--- config.mk ---
export PLATFORM = asap7
export DESIGN_NAME = traffic_light_monitor_flat
export DESIGN_NICKNAME = d
export VERILOG_FILES = /design/src/rtl/traffic_light_monitor_if.sv /design/src/rtl/traffic_light_monitor.sv /design/src/flat_wrapper.sv
export SDC_FILE = /design/constraint.sdc
export NUM_CORES = 1
export LEC_CHECK = 0
export BUFFER_PORTS_ARGS = -buffer_cell BUFx2_ASAP7_75t_R
export CORE_UTILIZATION = 38
export CORNER = TC
export CTS_BUF_LIST = BUFx4_ASAP7_75t_R
export DETAILED_ROUTE_END_ITERATION = 16
export PLACE_DENSITY_LB_ADDON = 0.08
export SKIP_LAST_GASP = 1
export SLEW_MARGIN = 40
export SYNTH_ARGS = -nofsm -noshare
export SYNTH_HDL_FRONTEND = slang
export SYNTH_SLANG_ARGS = --single-unit
--- constraint.sdc ---
# times in ps, capacitances in fF
create_clock -name clk -period 780 [get_ports clk]
set_input_delay 156 -clock clk [delete_from_list [all_inputs] [get_ports clk]]
set_output_delay 156 -clock clk [all_outputs]
set_load 5 [all_outputs]
--- src/rtl/traffic_light_monitor_if.sv ---
// traffic_light_monitor_if: light-code bus from the intersection controller, plus the raw walk request
interface traffic_light_monitor_if;
    logic [1:0] ml;
    logic [1:0] sl;
    logic       wl;
    logic       req;
    modport master (output ml, sl, wl, req);
    modport slave  (input ml, sl, wl, req);
endinterface

--- src/rtl/traffic_light_monitor.sv ---
// traffic_light_monitor: passive checker decoding the light phase and flagging illegal codes,
// sequencing, dwell and walk-request handling errors on the controller's light bus
module traffic_light_monitor #(
    parameter logic [7:0] MG_MIN   = 8'd9,
    parameter logic [7:0] MG_MAX   = 8'd12,
    parameter logic [7:0] SG_MIN   = 8'd6,
    parameter logic [7:0] SG_MAX   = 8'd9,
    parameter logic [7:0] YEL_CYC  = 8'd2,
    parameter logic [7:0] WALK_CYC = 8'd3
) (
    input  logic                          clk,
    input  logic                          reset,
    traffic_light_monitor_if.slave        bus,
    output logic [2:0]                    phase_o,
    output logic [7:0]                    dwell_o,
    output logic                          err_valid_o,
    output logic [2:0]                    err_code_o,
    output logic                          err_sticky_o,
    output logic [7:0]                    err_count_o,
    output logic [7:0]                    walk_count_o
);
    typedef enum logic [2:0] {NONE = 3'd0, MG = 3'd1, MY = 3'd2, SG = 3'd3, SY = 3'd4, WALK = 3'd5} phase_t;
    phase_t     phase_q, phase_d, p;
    logic [4:0] code_in;
    logic [7:0] dwell_q, dwell_d, dwell_inc, min_cur, max_cur;
    logic [7:0] err_count_q, err_count_d, walk_count_q, walk_count_d;
    logic [2:0] err_code_q, err_code_d;
    logic       err_valid_q, err_valid_d, err_sticky_q, err_sticky_d;
    logic       pend_q, pend_d, req_q, req_edge;
    logic       stay, moved, legal, enter_walk;
    logic       e1, e2, e3, e4, e5, e6;
    always_comb begin
        code_in      = {bus.ml, bus.sl, bus.wl};
        p            = code_in == 5'b00100 ? MG :
                       code_in == 5'b01100 ? MY :
                       code_in == 5'b10000 ? SG :
                       code_in == 5'b10010 ? SY :
                       code_in == 5'b10101 ? WALK : NONE;
        min_cur      = phase_q == MG ? MG_MIN : phase_q == SG ? SG_MIN : phase_q == WALK ? WALK_CYC : YEL_CYC;
        max_cur      = phase_q == MG ? MG_MAX : phase_q == SG ? SG_MAX : phase_q == WALK ? WALK_CYC : YEL_CYC;
        // SG->SY is the normal side-yellow step and is accepted alongside the listed edges
        legal        = (phase_q == MG && p == MY) || (phase_q == MY && (p == SG || p == WALK)) ||
                       (phase_q == WALK && p == SG) || (phase_q == SG && p == SY) || (phase_q == SY && p == MG);
        stay         = p != NONE && p == phase_q;
        moved        = p != NONE && phase_q != NONE && p != phase_q;
        enter_walk   = p == WALK && phase_q != WALK;
        req_edge     = bus.req & ~req_q;
        dwell_inc    = dwell_q == 8'hff ? dwell_q : dwell_q + 8'd1;
        e1           = p == NONE;
        e2           = moved && !legal;
        e3           = moved && dwell_q < min_cur;
        e4           = stay && dwell_inc == 8'(max_cur + 8'd1);
        e5           = moved && enter_walk && !pend_q && !req_edge;
        e6           = moved && phase_q == MY && p == SG && pend_q;
        phase_d      = p;
        dwell_d      = e1 ? 8'd0 : stay ? dwell_inc : 8'd1;
        err_valid_d  = e1 | e2 | e3 | e4 | e5 | e6;
        err_code_d   = e1 ? 3'd1 : e2 ? 3'd2 : e3 ? 3'd3 : e4 ? 3'd4 : e5 ? 3'd5 : e6 ? 3'd6 : err_code_q;
        err_sticky_d = err_sticky_q | err_valid_d;
        err_count_d  = err_count_q + 8'(err_valid_d && err_count_q != 8'hff);
        walk_count_d = walk_count_q + 8'(enter_walk);
        pend_d       = enter_walk ? 1'b0 : pend_q | req_edge;
    end
    always_ff @(posedge clk) begin
        if (reset) begin
            phase_q      <= NONE;
            dwell_q      <= '0;
            err_valid_q  <= 1'b0;
            err_code_q   <= '0;
            err_sticky_q <= 1'b0;
            err_count_q  <= '0;
            walk_count_q <= '0;
            pend_q       <= 1'b0;
            req_q        <= 1'b0;
        end else begin
            phase_q      <= phase_d;
            dwell_q      <= dwell_d;
            err_valid_q  <= err_valid_d;
            err_code_q   <= err_code_d;
            err_sticky_q <= err_sticky_d;
            err_count_q  <= err_count_d;
            walk_count_q <= walk_count_d;
            pend_q       <= pend_d;
            req_q        <= bus.req;
        end
    end
    assign phase_o      = phase_q;
    assign dwell_o      = dwell_q;
    assign err_valid_o  = err_valid_q;
    assign err_code_o   = err_code_q;
    assign err_sticky_o = err_sticky_q;
    assign err_count_o  = err_count_q;
    assign walk_count_o = walk_count_q;
endmodule

--- src/flat_wrapper.sv ---
// flat-port wrapper written by rule: the top's interface ports become plain ports
module traffic_light_monitor_flat 
#(
    parameter logic [7:0] MG_MIN   = 8'd9,
    parameter logic [7:0] MG_MAX   = 8'd12,
    parameter logic [7:0] SG_MIN   = 8'd6,
    parameter logic [7:0] SG_MAX   = 8'd9,
    parameter logic [7:0] YEL_CYC  = 8'd2,
    parameter logic [7:0] WALK_CYC = 8'd3
)
  (clk, reset, phase_o, dwell_o, err_valid_o, err_code_o, err_sticky_o, err_count_o, walk_count_o, bus_ml, bus_sl, bus_wl, bus_req);
  traffic_light_monitor_if bus_i ();
  input  logic clk;
  input  logic reset;
  output logic [2:0] phase_o;
  output logic [7:0] dwell_o;
  output logic err_valid_o;
  output logic [2:0] err_code_o;
  output logic err_sticky_o;
  output logic [7:0] err_count_o;
  output logic [7:0] walk_count_o;
  input wire logic [$bits(bus_i.ml)-1:0] bus_ml;
  input wire logic [$bits(bus_i.sl)-1:0] bus_sl;
  input wire logic [$bits(bus_i.wl)-1:0] bus_wl;
  input wire logic [$bits(bus_i.req)-1:0] bus_req;
  assign bus_i.ml = bus_ml;
  assign bus_i.sl = bus_sl;
  assign bus_i.wl = bus_wl;
  assign bus_i.req = bus_req;
  traffic_light_monitor #(.MG_MIN(MG_MIN), .MG_MAX(MG_MAX), .SG_MIN(SG_MIN), .SG_MAX(SG_MAX), .YEL_CYC(YEL_CYC), .WALK_CYC(WALK_CYC)) u_core (.clk(clk), .reset(reset), .bus(bus_i), .phase_o(phase_o), .dwell_o(dwell_o), .err_valid_o(err_valid_o), .err_code_o(err_code_o), .err_sticky_o(err_sticky_o), .err_count_o(err_count_o), .walk_count_o(walk_count_o));
endmodule
# After elaboration in Yosys (flattened, before gate mapping)
# Cells that the tools add are included.
# word_totals
ff_bits,34
# classes
n_addsub,4
order_cmp,1
n_eq_ne,21
n_mux,18
bitwise,10
n_reduce_logical,37
# ops
operator,count
$mux W8,5
$mux W3,8
$logic_and A1 B1 Y1,19
$add A8 B1 Y8,2
$add A8 B1 Y8 const B,2
$eq A5 B5 Y1 const B,3
$eq A3 B2 Y1 const B,4
$eq A3 B3 Y1 const B,4
$reduce_bool A3 Y1,3
$eq A8 B8 Y1,1
$eq A8 B8 Y1 const B,1
$lt A8 B8 Y1,1
$ne A8 B8 Y1 const B,1
$or A1 B1 Y1,7
$eq A3 B1 Y1 const B,2
$reduce_bool A6 Y1,1
$eq A5 B3 Y1 const B,1
$eq A5 B4 Y1 const B,1
$logic_or A1 B1 Y1,5
$reduce_bool A5 Y1,1
$mux W2,2
$reduce_or A2 Y1,2
$reduce_or A4 Y1,1
$eq A3 B3 Y1,1
8 further kinds,13

# Logic depth before layout (Yosys ltp)
# Gate-level depths: netlist (run 1).
# logic_depth
depth_word,22
ltp_mapped,11
ltp_nobuf,9

# Least setup slack after synthesis (run 1)
# OpenSTA, ideal clock, no wires.
# synth_timing
kind,input -> register
from,input port bus_wl
to,register u_core.err_count_q[6] (netlist: u_core.err_count_o[6])
t_arrival_ps,486.4
t_required_ps,759.7
slack_ps,273.4
path_stages,11
n_path_buf,2
cell_sequence,BUFx6f XOR2x1 OR4x2 OA33x2 OA211x2 OR2x2 AO21x2 OA211x2 BUFx6f NAND2x2 AND3x2
# synth_via
elab_chain_cells,22
word_cells_on_any_way,50
classes_between,1 x add/sub; 12 x eq/ne; 5 x mux; 5 x bitwise; 27 x reduce/logical
# synth_rtl
item,line,source
"start, declared",flat_wrapper.sv:24,input wire logic [$bits(bus_i.wl)-1:0] bus_wl;
$eq A5 B5 Y1,traffic_light_monitor.sv:38,code_in == 5'b10101 ? WALK : NONE;
$mux W3,traffic_light_monitor.sv:38,
$mux W3,traffic_light_monitor.sv:37,code_in == 5'b10010 ? SY :
$mux W3,traffic_light_monitor.sv:36,code_in == 5'b10000 ? SG :
$mux W3,traffic_light_monitor.sv:35,code_in == 5'b01100 ? MY :
$mux W3 (*),traffic_light_monitor.sv:34,p = code_in == 5'b00100 ? MG :
$eq A3 B2 Y1 / $eq A3 B3 Y1 (equally long branches),-,
$logic_or A1 B1 Y1,traffic_light_monitor.sv:42,legal = (phase_q == MG && p == MY) || (phase_q == MY && (p == SG || p == WALK)) ||
$logic_and A1 B1 Y1,traffic_light_monitor.sv:42,
$logic_or A1 B1 Y1 (2 in a row),traffic_light_monitor.sv:42,
$logic_or A1 B1 Y1 (2 in a row),traffic_light_monitor.sv:43,(phase_q == WALK && p == SG) || (phase_q == SG && p == SY) || (phase_q == SY && p == MG);
$logic_not A1 Y1,traffic_light_monitor.sv:50,e2 = moved && !legal;
$logic_and A1 B1 Y1,traffic_light_monitor.sv:50,
$or A1 B1 Y1 (4 in a row),traffic_light_monitor.sv:57,err_valid_d = e1 | e2 | e3 | e4 | e5 | e6;
$or A1 B1 Y1 (*),traffic_light_monitor.sv:57,
$logic_and A1 B1 Y1 (*),traffic_light_monitor.sv:60,err_count_d = err_count_q + 8'(err_valid_d && err_count_q != 8'hff);
$add A8 B1 Y8 (*),traffic_light_monitor.sv:60,
"end signal, assigned",traffic_light_monitor.sv:81,err_count_q <= err_count_d;
"end, declared",traffic_light_monitor.sv:26,"logic [7:0] err_count_q, err_count_d, walk_count_q, walk_count_d;"
# Mark *: on every way between the ends. The rest lies on a longest branch, timed or not.
# A chain may end at the register's enable or synchronous reset.

# Worst setup path after layout (run 1)
# Same ends and word-level chain as after synthesis.

==> results.toml, run 1 <==
[timing]
slew_viol_final = 0
max_clock_freq_ghz = 2.12
whs_ps = 54.0
rsz0062_at_grt = "no"
period_share_pct = 60.5
setup_viol = 0
finalHoldViolCount = 0
worstMarginPinSlew_ps = 126
period_needed_ps = 472
fin_skew_ps = 2.83
fin_ws_ps = 308
finalSetupTns_ps = 0
slew-limit-headroom_pct = 60.7

[yosys]
yosys.area.top_type = "DFFHQNx1"
synth_xor_area_share_pct = 3.82
synth_cell_type_count = 37
synthSimpleGateAreaFrac_pct = 32.4
synth_fa_ha_area_share_pct = 0
ys_ff_latch = 34
synth_compound_area_share_pct = 21.0
syn_avg_cell_area_um2 = 0.119
yosysSeqAreaShare_pct = 33.3
netlist_top_cells_area = "DFFHQNx1, INVx1, NAND2x1, AND3x1, AOI21x1"
synth_comb_area_leader = "simple AND/OR/NAND/NOR gates"
syn_inst = 250
syn-num-nets = 258
synth_top_area_share_pct = 33.3
yosys_warnings = 1
synth_area_um2 = 29.8

[layout]
fin_cells = 351
fillers = 438
num_antenna_cells = 0
layout_commonest_cell = "INVx1"
fin_nets = 294
fin_util_pct = 45.2
syn_to_final_growth_pct = 15.4
final_cell_mix = "INVx1, BUFx2, DFFHQNx1, NAND2x1, AND3x1"
drive_gt1_share_pct = 35.9

[power_and_ir_drop]
power_density_nw_per_um2 = 2970
sw_frac_of_total_pct = 26.5
p_int_uw = 74.9
switching_power_uw = 27.1
ir_worst_vdd_mv = 0.811
sequentialPowerShare_pct = 52.8
clockPowerShare_pct = 33.7
p_comb_share_pct = 13.5
leakage_nw = 32.1

[floorplanning]
std_cell_rows = 32
start_util_pct = 39.2
dieArea_um2 = 118
core_area_um2 = 76.0
chipWidth_um = 10.9
die_h_um = 10.9
io_pins = 40

[clocking]
cts_setup_buffers = 0
cts_sinks = 34
cts.path.max_buffers = 2
cts_tree = "built"
cts-buffers-inserted = 5
clk_pin_slew_ps = 21
cts-resized-gates = 0
root_buffer = "BUFx4"
ctsHoldBuffers = 0
clk-insertion-delay-late_ps = 55
htreeDepth = 2

[routing]
dr.pass1.iters = 4
antenna_left = 0
vias = 2160
drc_errors = 0
drt_iter0_drc = 93
wirelength_um = 547
viasPerCell = 6.15
wl_per_cell_um = 1.56

[grt]
grt_pass1_vias = 2004
grt_max_degree = 19
grt_use_total_pct = 5.75
grt_pass1_wl_um = 908
overflow = 0

[setup_path]
critPathKind = "in2reg"
cp_num_buf_inv = 1
crit_required_ps = 823
cp.arrival_ps = 515
slowest_stage = "OR4x2"
crit_family = "compound AO/OA/AOI/OAI gates"
slowest_delay_ps = 56
crit_top_cell = "OA211x2"
start_kind = "input pin"
worstSetupEndpointType = "register"
path_max_fanout = 11
crit_chain = "BUFx2, XOR2x1, OR4x2, OA33x2, OA211x2, OR2x2, AO21x2, OA211x2, NAND2x2, AND3x2"

[outcome]
outcome = "complete, no violations"

[hold_path]
hold_class = "reg2reg"

[place]
dp_slack_ps = 246
dp_hpwl_um = 419
io_buffers = 39
gp_congestion = 0.496
dp_cells = 343

[flow_run]
maxCapViolations = 0
## final timing paths
check / depth (start not counted) / end / slack [ps] / startpoint
hold / removal: 1 / u_core.err_sticky_o / 54 / u_core.err_sticky_o
setup reg to reg: 9 / u_core.err_count_o[3] / 340 / u_core.dwell_o[0]
hold reg to reg: 1 / u_core.err_sticky_o / 54 / u_core.err_sticky_o
setup / recovery: 10 / u_core.err_count_o[6] / 308 / bus_wl
## sequential cells by signal (all words and copies together) (netlist names)
register and cells:
u_core.dwell_o 8, u_core.err_count_o 8, u_core.walk_count_o 8, u_core.err_code_o 3, u_core.phase_o 3, u_core.err_sticky_o 1
u_core.err_valid_o 1, u_core.pend_q 1, u_core.req_q 1
## cell usage after synthesis
cell	count
INVx1	43
OR2x2	7
BUFx6f	2
AND3x1	18
NAND2x1	21
OR3x1	14
AND3x2	4
OR4x2	1
NAND2x2	1
INVx2	1
XOR2x2	2
NOR2x1	8
AND5x1	2
BUFx2	6
AO211x2	1
OA211x2	7
OAI21x1	2
AOI22x1	1
AO221x1	2
OA21x2	9
OR4x1	4
AO21x2	1
AND4x1	3
AOI21x1	12
XNOR2x2	4
XOR2x1	1
OA33x2	1
DFFHQNx1	34
AO31x2	1
AOI211x1	2
BUFx3	2
AO21x1	10
OR5x1	4
NOR3x1	3
OA22x2	2
AND2x2	13
OA31x2	1
## final cells by class
cell class                      instances  area [um2]  area share (%)
Multi-Input combinational cell        162        17.0            49.6
Inverter                               44        1.94            5.64
Tap cell                               64        1.87            5.43
Clock inverter                          1      0.0729           0.212
Sequential cell                        34        9.91            28.8
Timing Repair Buffer                   39        2.84            8.27
Clock buffer                            7       0.714            2.08
## through the flow
step	power [mW]	cell area, um2
after floorplan	0.0674	29.8
after global placement	0.0698	33.6
after detailed placement	0.0698	33.6
after CTS	0.103	34.4
after global routing	0.105	34.4
final	0.102	34.4
## power by group through the flow
| stage | logic (mW) | clock network (mW) | registers (mW) |
|---|---|---|---|
| final | 0.0138 | 0.0344 | 0.0538 |
| after global routing | 0.0145 | 0.0366 | 0.0539 |
| after CTS | 0.0139 | 0.0353 | 0.0538 |
| after detailed placement | 0.0138 | 0 | 0.0559 |
| after global placement | 0.0138 | 0 | 0.0559 |
| after floorplan | 0.0120 | 0 | 0.0553 |
## metal layers
metal / track usage [%] / wire length (um) / vias up
M2: 14.5 / 256 / 1118
M5: 2.12 / 21 / 0
M4: 2.14 / 37 / 26
M1: - / - / 912
M7: 0 / 0 / -
M3: 9.54 / 231 / 104
M6: 0 / 0 / 0
## logic make-up (layout without fill, tap and decap cells)
kind of cell,count (synthesis),in the layout
xor gates and xnor gates,7,7
AOI/OAI and AO/OA,52,52
and+or+nand+nor,103,103
DFF,34,34
buffers and inverters,54,91
Power figures use the tool's default switching activity.
==> run 2: changes to the inputs <==
==> constraint.sdc (replaced) <==
# times in ps, capacitances in fF
create_clock -name clk -period 440 [get_ports clk]
set_input_delay 88 -clock clk [delete_from_list [all_inputs] [get_ports clk]]
set_output_delay 88 -clock clk [all_outputs]
set_load 5 [all_outputs]
==> results.toml, run 2 (synthesized netlist as in run 1, its figures left out) <==
[timing]
finalSetupTns_ps = 0
rsz0062_at_grt = "no"
period_needed_ps = 396
slew-limit-headroom_pct = 78.7
period_share_pct = 89.9
finalHoldViolCount = 0
max_clock_freq_ghz = 2.53
worstMarginPinSlew_ps = 68.1
fin_skew_ps = 2.79
slew_viol_final = 0
setup_viol = 0

[clocking]
root_buffer = "BUFx4"
clk_pin_slew_ps = 21
htreeDepth = 2
ctsHoldBuffers = 0
cts-buffers-inserted = 5
cts_tree = "built"
clk-insertion-delay-late_ps = 55
cts-resized-gates = 0
cts_setup_buffers = 0
cts.path.max_buffers = 2
cts_sinks = 34

[place]
dp_hpwl_um = 447
io_buffers = 39
dp_cells = 366
gp_congestion = 0.502

[layout]
fillers = 422
drive_gt1_share_pct = 40.6
layout_commonest_cell = "INVx1"
fin_cells = 374
num_antenna_cells = 0
syn_to_final_growth_pct = 22.0
fin_nets = 317
final_cell_mix = "INVx1, BUFx2, DFFHQNx1, BUFx3, NAND2x1"

[setup_path]
worstSetupEndpointType = "register"
path_max_fanout = 11
crit_required_ps = 484
start_kind = "register"
critPathKind = "reg2reg"
cp.arrival_ps = 439

[floorplanning]
std_cell_rows = 32
die_h_um = 10.9
io_pins = 40
dieArea_um2 = 118
start_util_pct = 39.2
core_area_um2 = 76.0
chipWidth_um = 10.9

[power_and_ir_drop]
sequentialPowerShare_pct = 52.6
p_int_uw = 132
sw_frac_of_total_pct = 26.9
clockPowerShare_pct = 31.7
leakage_nw = 35.9
ir_worst_vdd_mv = 1.32
switching_power_uw = 48.5
power_density_nw_per_um2 = 4950
p_comb_share_pct = 15.7

[routing]
drt_iter0_drc = 56
drc_errors = 0
vias = 2270
viasPerCell = 6.07
wl_per_cell_um = 1.49
antenna_left = 0
wirelength_um = 556
dr.pass1.iters = 3

[grt]
grt_pass1_vias = 2121
grt_use_total_pct = 5.97
grt_pass1_wl_um = 946
grt_max_degree = 18
overflow = 0

[flow_run]
maxCapViolations = 0

[hold_path]
hold_class = "reg2reg"

[outcome]
outcome = "complete, no violations"
## run 2: cell count changes in the layout (fill, tap and decap cells not counted)
cell   change
BUFx3     +23
INVx3      -1
BUFx4      -1
INVx2      +2
## run 2: path summary, 6_finish.rpt
kind / to / from / cells after the start / slack (ps)
setup / recovery: u_core.err_count_o[6] / u_core.dwell_o[1] / 9 / 44
hold / removal: u_core.err_sticky_o / u_core.err_sticky_o / 1 / 53
setup reg to reg: u_core.err_count_o[6] / u_core.dwell_o[1] / 9 / 44
hold reg to reg: u_core.err_sticky_o / u_core.err_sticky_o / 1 / 53
## run 2: power groups by stage
| stage | sequential (mW) | clock, mW | combinational [mW] |
|---|---|---|---|
| 5_1_grt | 0.0948 | 0.0611 | 0.0296 |
| 4_1_cts | 0.0947 | 0.0581 | 0.0285 |
| 3_3_place_gp | 0.0985 | 0 | 0.0283 |
| 3_5_place_dp | 0.0985 | 0 | 0.0284 |
| 6_report | 0.0947 | 0.0571 | 0.0283 |
| 2_1_floorplan | 0.0981 | 0 | 0.0213 |
## run 2: stage by stage
step / utilization, % / worst slack, ps / cell area (um2) / hold slack (ps) / power, mW
global placement: 46.8 / 6.24 / 35.6 / 53.4 / 0.127
finish: 47.8 / 44.3 / 36.3 / 53.2 / 0.180
floorplan: - / 1.36 / 29.8 / 52.4 / 0.119
global route: 47.8 / 31.7 / 36.3 / 51.2 / 0.186
detailed placement: 46.8 / 4.66 / 35.6 / 54.0 / 0.127
CTS: 47.8 / 45.4 / 36.3 / 53.1 / 0.181
## run 2: critical path: stages (launching register included)
cell and delay [ps]:
DFFHQNx1 79, XOR2x2 45, OA211x2 39, AO21x1 24, OA211x2 35, AND5x1 28
OR3x1 32, OA211x2 53, NAND2x2 19, AND3x2 29
## run 2: layout make-up
class                           instances  area [um2]  share of cell area [%]
Clock buffer                            6       0.612                    1.68
Multi-Input combinational cell        162        17.0                    46.9
Timing Repair Buffer                   62        4.86                    13.4
Clock inverter                          2       0.117                   0.321
Inverter                               44        1.94                    5.33
Tap cell                               64        1.87                    5.13
Sequential cell                        34        9.91                    27.3
## run 2: metal layers
metal / up-vias / part of all wire, % / wire length, um / GRT usage (%)
M7: - / 0 / 0 / 0
M6: 0 / 0 / 0 / 0
M5: 0 / 3.6 / 20 / 1.94
M4: 29 / 5.8 / 32 / 2.27
M3: 84 / 44 / 245 / 10.5
M2: 1198 / 46 / 257 / 14.5
M1: 959 / - / - / -
==> run 3: changes to the inputs <==
--- a/config.mk
+++ b/config.mk
@@ -6,11 +6,11 @@
 export NUM_CORES = 1
 export LEC_CHECK = 0
 export BUFFER_PORTS_ARGS = -buffer_cell BUFx2_ASAP7_75t_R
-export CORE_UTILIZATION = 38
+export CORE_UTILIZATION = 55
 export CORNER = TC
 export CTS_BUF_LIST = BUFx4_ASAP7_75t_R
 export DETAILED_ROUTE_END_ITERATION = 16
-export PLACE_DENSITY_LB_ADDON = 0.08
+export PLACE_DENSITY = 0.84
 export SKIP_LAST_GASP = 1
 export SLEW_MARGIN = 40
 export SYNTH_ARGS = -nofsm -noshare
==> results.toml, run 3 (synthesized netlist as in run 1, its figures left out) <==
[grt]
grt_pass1_vias = 2074
grt_max_degree = 18
overflow = 0
grt_pass1_wl_um = 856
grt_use_total_pct = 7.39

[setup_path]
r2r-start = "u_core.dwell_o[1]"
crit_required_ps = 484
startpoint = "u_core.dwell_o[1]"
worstSetupEndpointType = "register"
start_kind = "register"
crit_top_cell = "OA211x2"
critPathKind = "reg2reg"
path_max_fanout = 11
slowest_delay_ps = 83
crit_family = "simple AND/OR/NAND/NOR gates"
cp_num_buf_inv = 0
slowest_stage = "DFFHQNx1"
cp.arrival_ps = 444
crit_chain = "NOR3x1, NAND2x1, AND2x2, OA211x2, AND5x1, OR3x1, OA211x2, AO21x1, AND3x2"

[place]
dp_cells = 348
gp_congestion = 0.503
dp_hpwl_um = 410
placed_cell_area_um2 = 34.8
io_buffers = 39

[floorplanning]
dieArea_um2 = 87.6
core_area_um2 = 51.2
io_pins = 40
start_util_pct = 58.2
die_h_um = 9.36
std_cell_rows = 26
chipWidth_um = 9.36

[timing]
finalSetupTns_ps = 0
rsz0062_at_grt = "no"
whs_ps = 51.8
finalHoldViolCount = 0
period_needed_ps = 400
max_clock_freq_ghz = 2.50
slew-limit-headroom_pct = 78.1
setup_viol = 0
fin_skew_ps = 3.57
worstMarginPinSlew_ps = 70.2
period_share_pct = 91.0
slew_viol_final = 0

[clocking]
ctsHoldBuffers = 0
cts-resized-gates = 0
htreeDepth = 2
root_buffer = "BUFx4"
cts_tree = "built"
cts_sinks = 34
clk-insertion-delay-late_ps = 56
clk_pin_slew_ps = 24
cts_setup_buffers = 0
cts-buffers-inserted = 5
cts.path.max_buffers = 2

[layout]
num_antenna_cells = 0
layout_commonest_cell = "INVx1"
final_cell_mix = "INVx1, BUFx2, DFFHQNx1, NAND2x1, AND3x1"
regArea_um2 = 9.91
fin_cells = 356
fin_nets = 311
syn_to_final_growth_pct = 19.3
fillers = 303
multi_input_area_um2 = 17.0
fin_area_um2 = 35.6
drive_gt1_share_pct = 39.5

[hold_path]
hold_start = "bus_req"
hold_class = "in2reg"

[power_and_ir_drop]
ir_worst_vdd_mv = 1.92
fin_total_pwr_uw = 182
leakage_nw = 35.1
power_density_nw_per_um2 = 5100

[outcome]
outcome = "complete, no violations"

[routing]
vias = 2276
viasPerCell = 6.39
drt_iter0_drc = 71
drc_errors = 0
wirelength_um = 516
antenna_left = 0
dr.pass1.iters = 3
wl_per_cell_um = 1.45

[flow_run]
maxCapViolations = 0
run 3: cell types whose count changed in the layout (fill, tap and decap cells not counted), sizes merged:
cell  delta
BUF      -7
INV      +1
run 3: area by class of cell:
| class | instances | share of cell area [%] |
|---|---|---|
| Clock buffer | 5 | 1.44 |
| Clock inverter | 3 | 0.697 |
| Inverter | 44 | 5.45 |
| Multi-Input combinational cell | 162 | 47.9 |
| Sequential cell | 34 | 27.9 |
| Tap cell | 52 | 4.26 |
| Timing Repair Buffer | 56 | 12.3 |
run 3: layer usage:
metal / GRT usage [%] / vias up / wire (um)
M7: 0 / - / 0
M2: 16.2 / 1183 / 204
M1: - / 946 / -
M3: 14.6 / 127 / 245
M5: 1.96 / 0 / 12
M6: 0 / 0 / 0
M4: 3.23 / 20 / 53
run 3: report_power, final:
group	switching [mW]	internal [mW]	total, mW
Combinational	0.0155	0.0119	0.0274
Sequential	0.00139	0.0932	0.0946
Clock	0.0357	0.0239	0.0596
Total	0.0525	0.129	0.182
run 3: path summary, 6_finish.rpt:
path / cells after the start / slack [ps] / end
setup / recovery: 9 / 40 / u_core.err_count_o[6]
hold / removal: 2 / 52 / u_core.req_q
setup reg to reg: 9 / 40 / u_core.err_count_o[6]
hold reg to reg: 1 / 53 / u_core.err_sticky_o
run 3: metrics by stage:
stage | setup slack (ps) | util, %
after floorplan | 1.36 | -
after global placement | 0.0463 | 68.0
after detailed placement | -3.52 | 68.0
after CTS | 42.1 | 69.5
after global routing | 27.9 | 69.5
final | 39.7 | 69.5
run 3: worst register-to-register path: stages (launching register included):
cell	delay, ps
DFFHQNx1	83
NOR3x1	38
NAND2x1	39
AND2x2	29
OA211x2	26
AND5x1	44
OR3x1	23
OA211x2	51
AO21x1	29
AND3x2	28
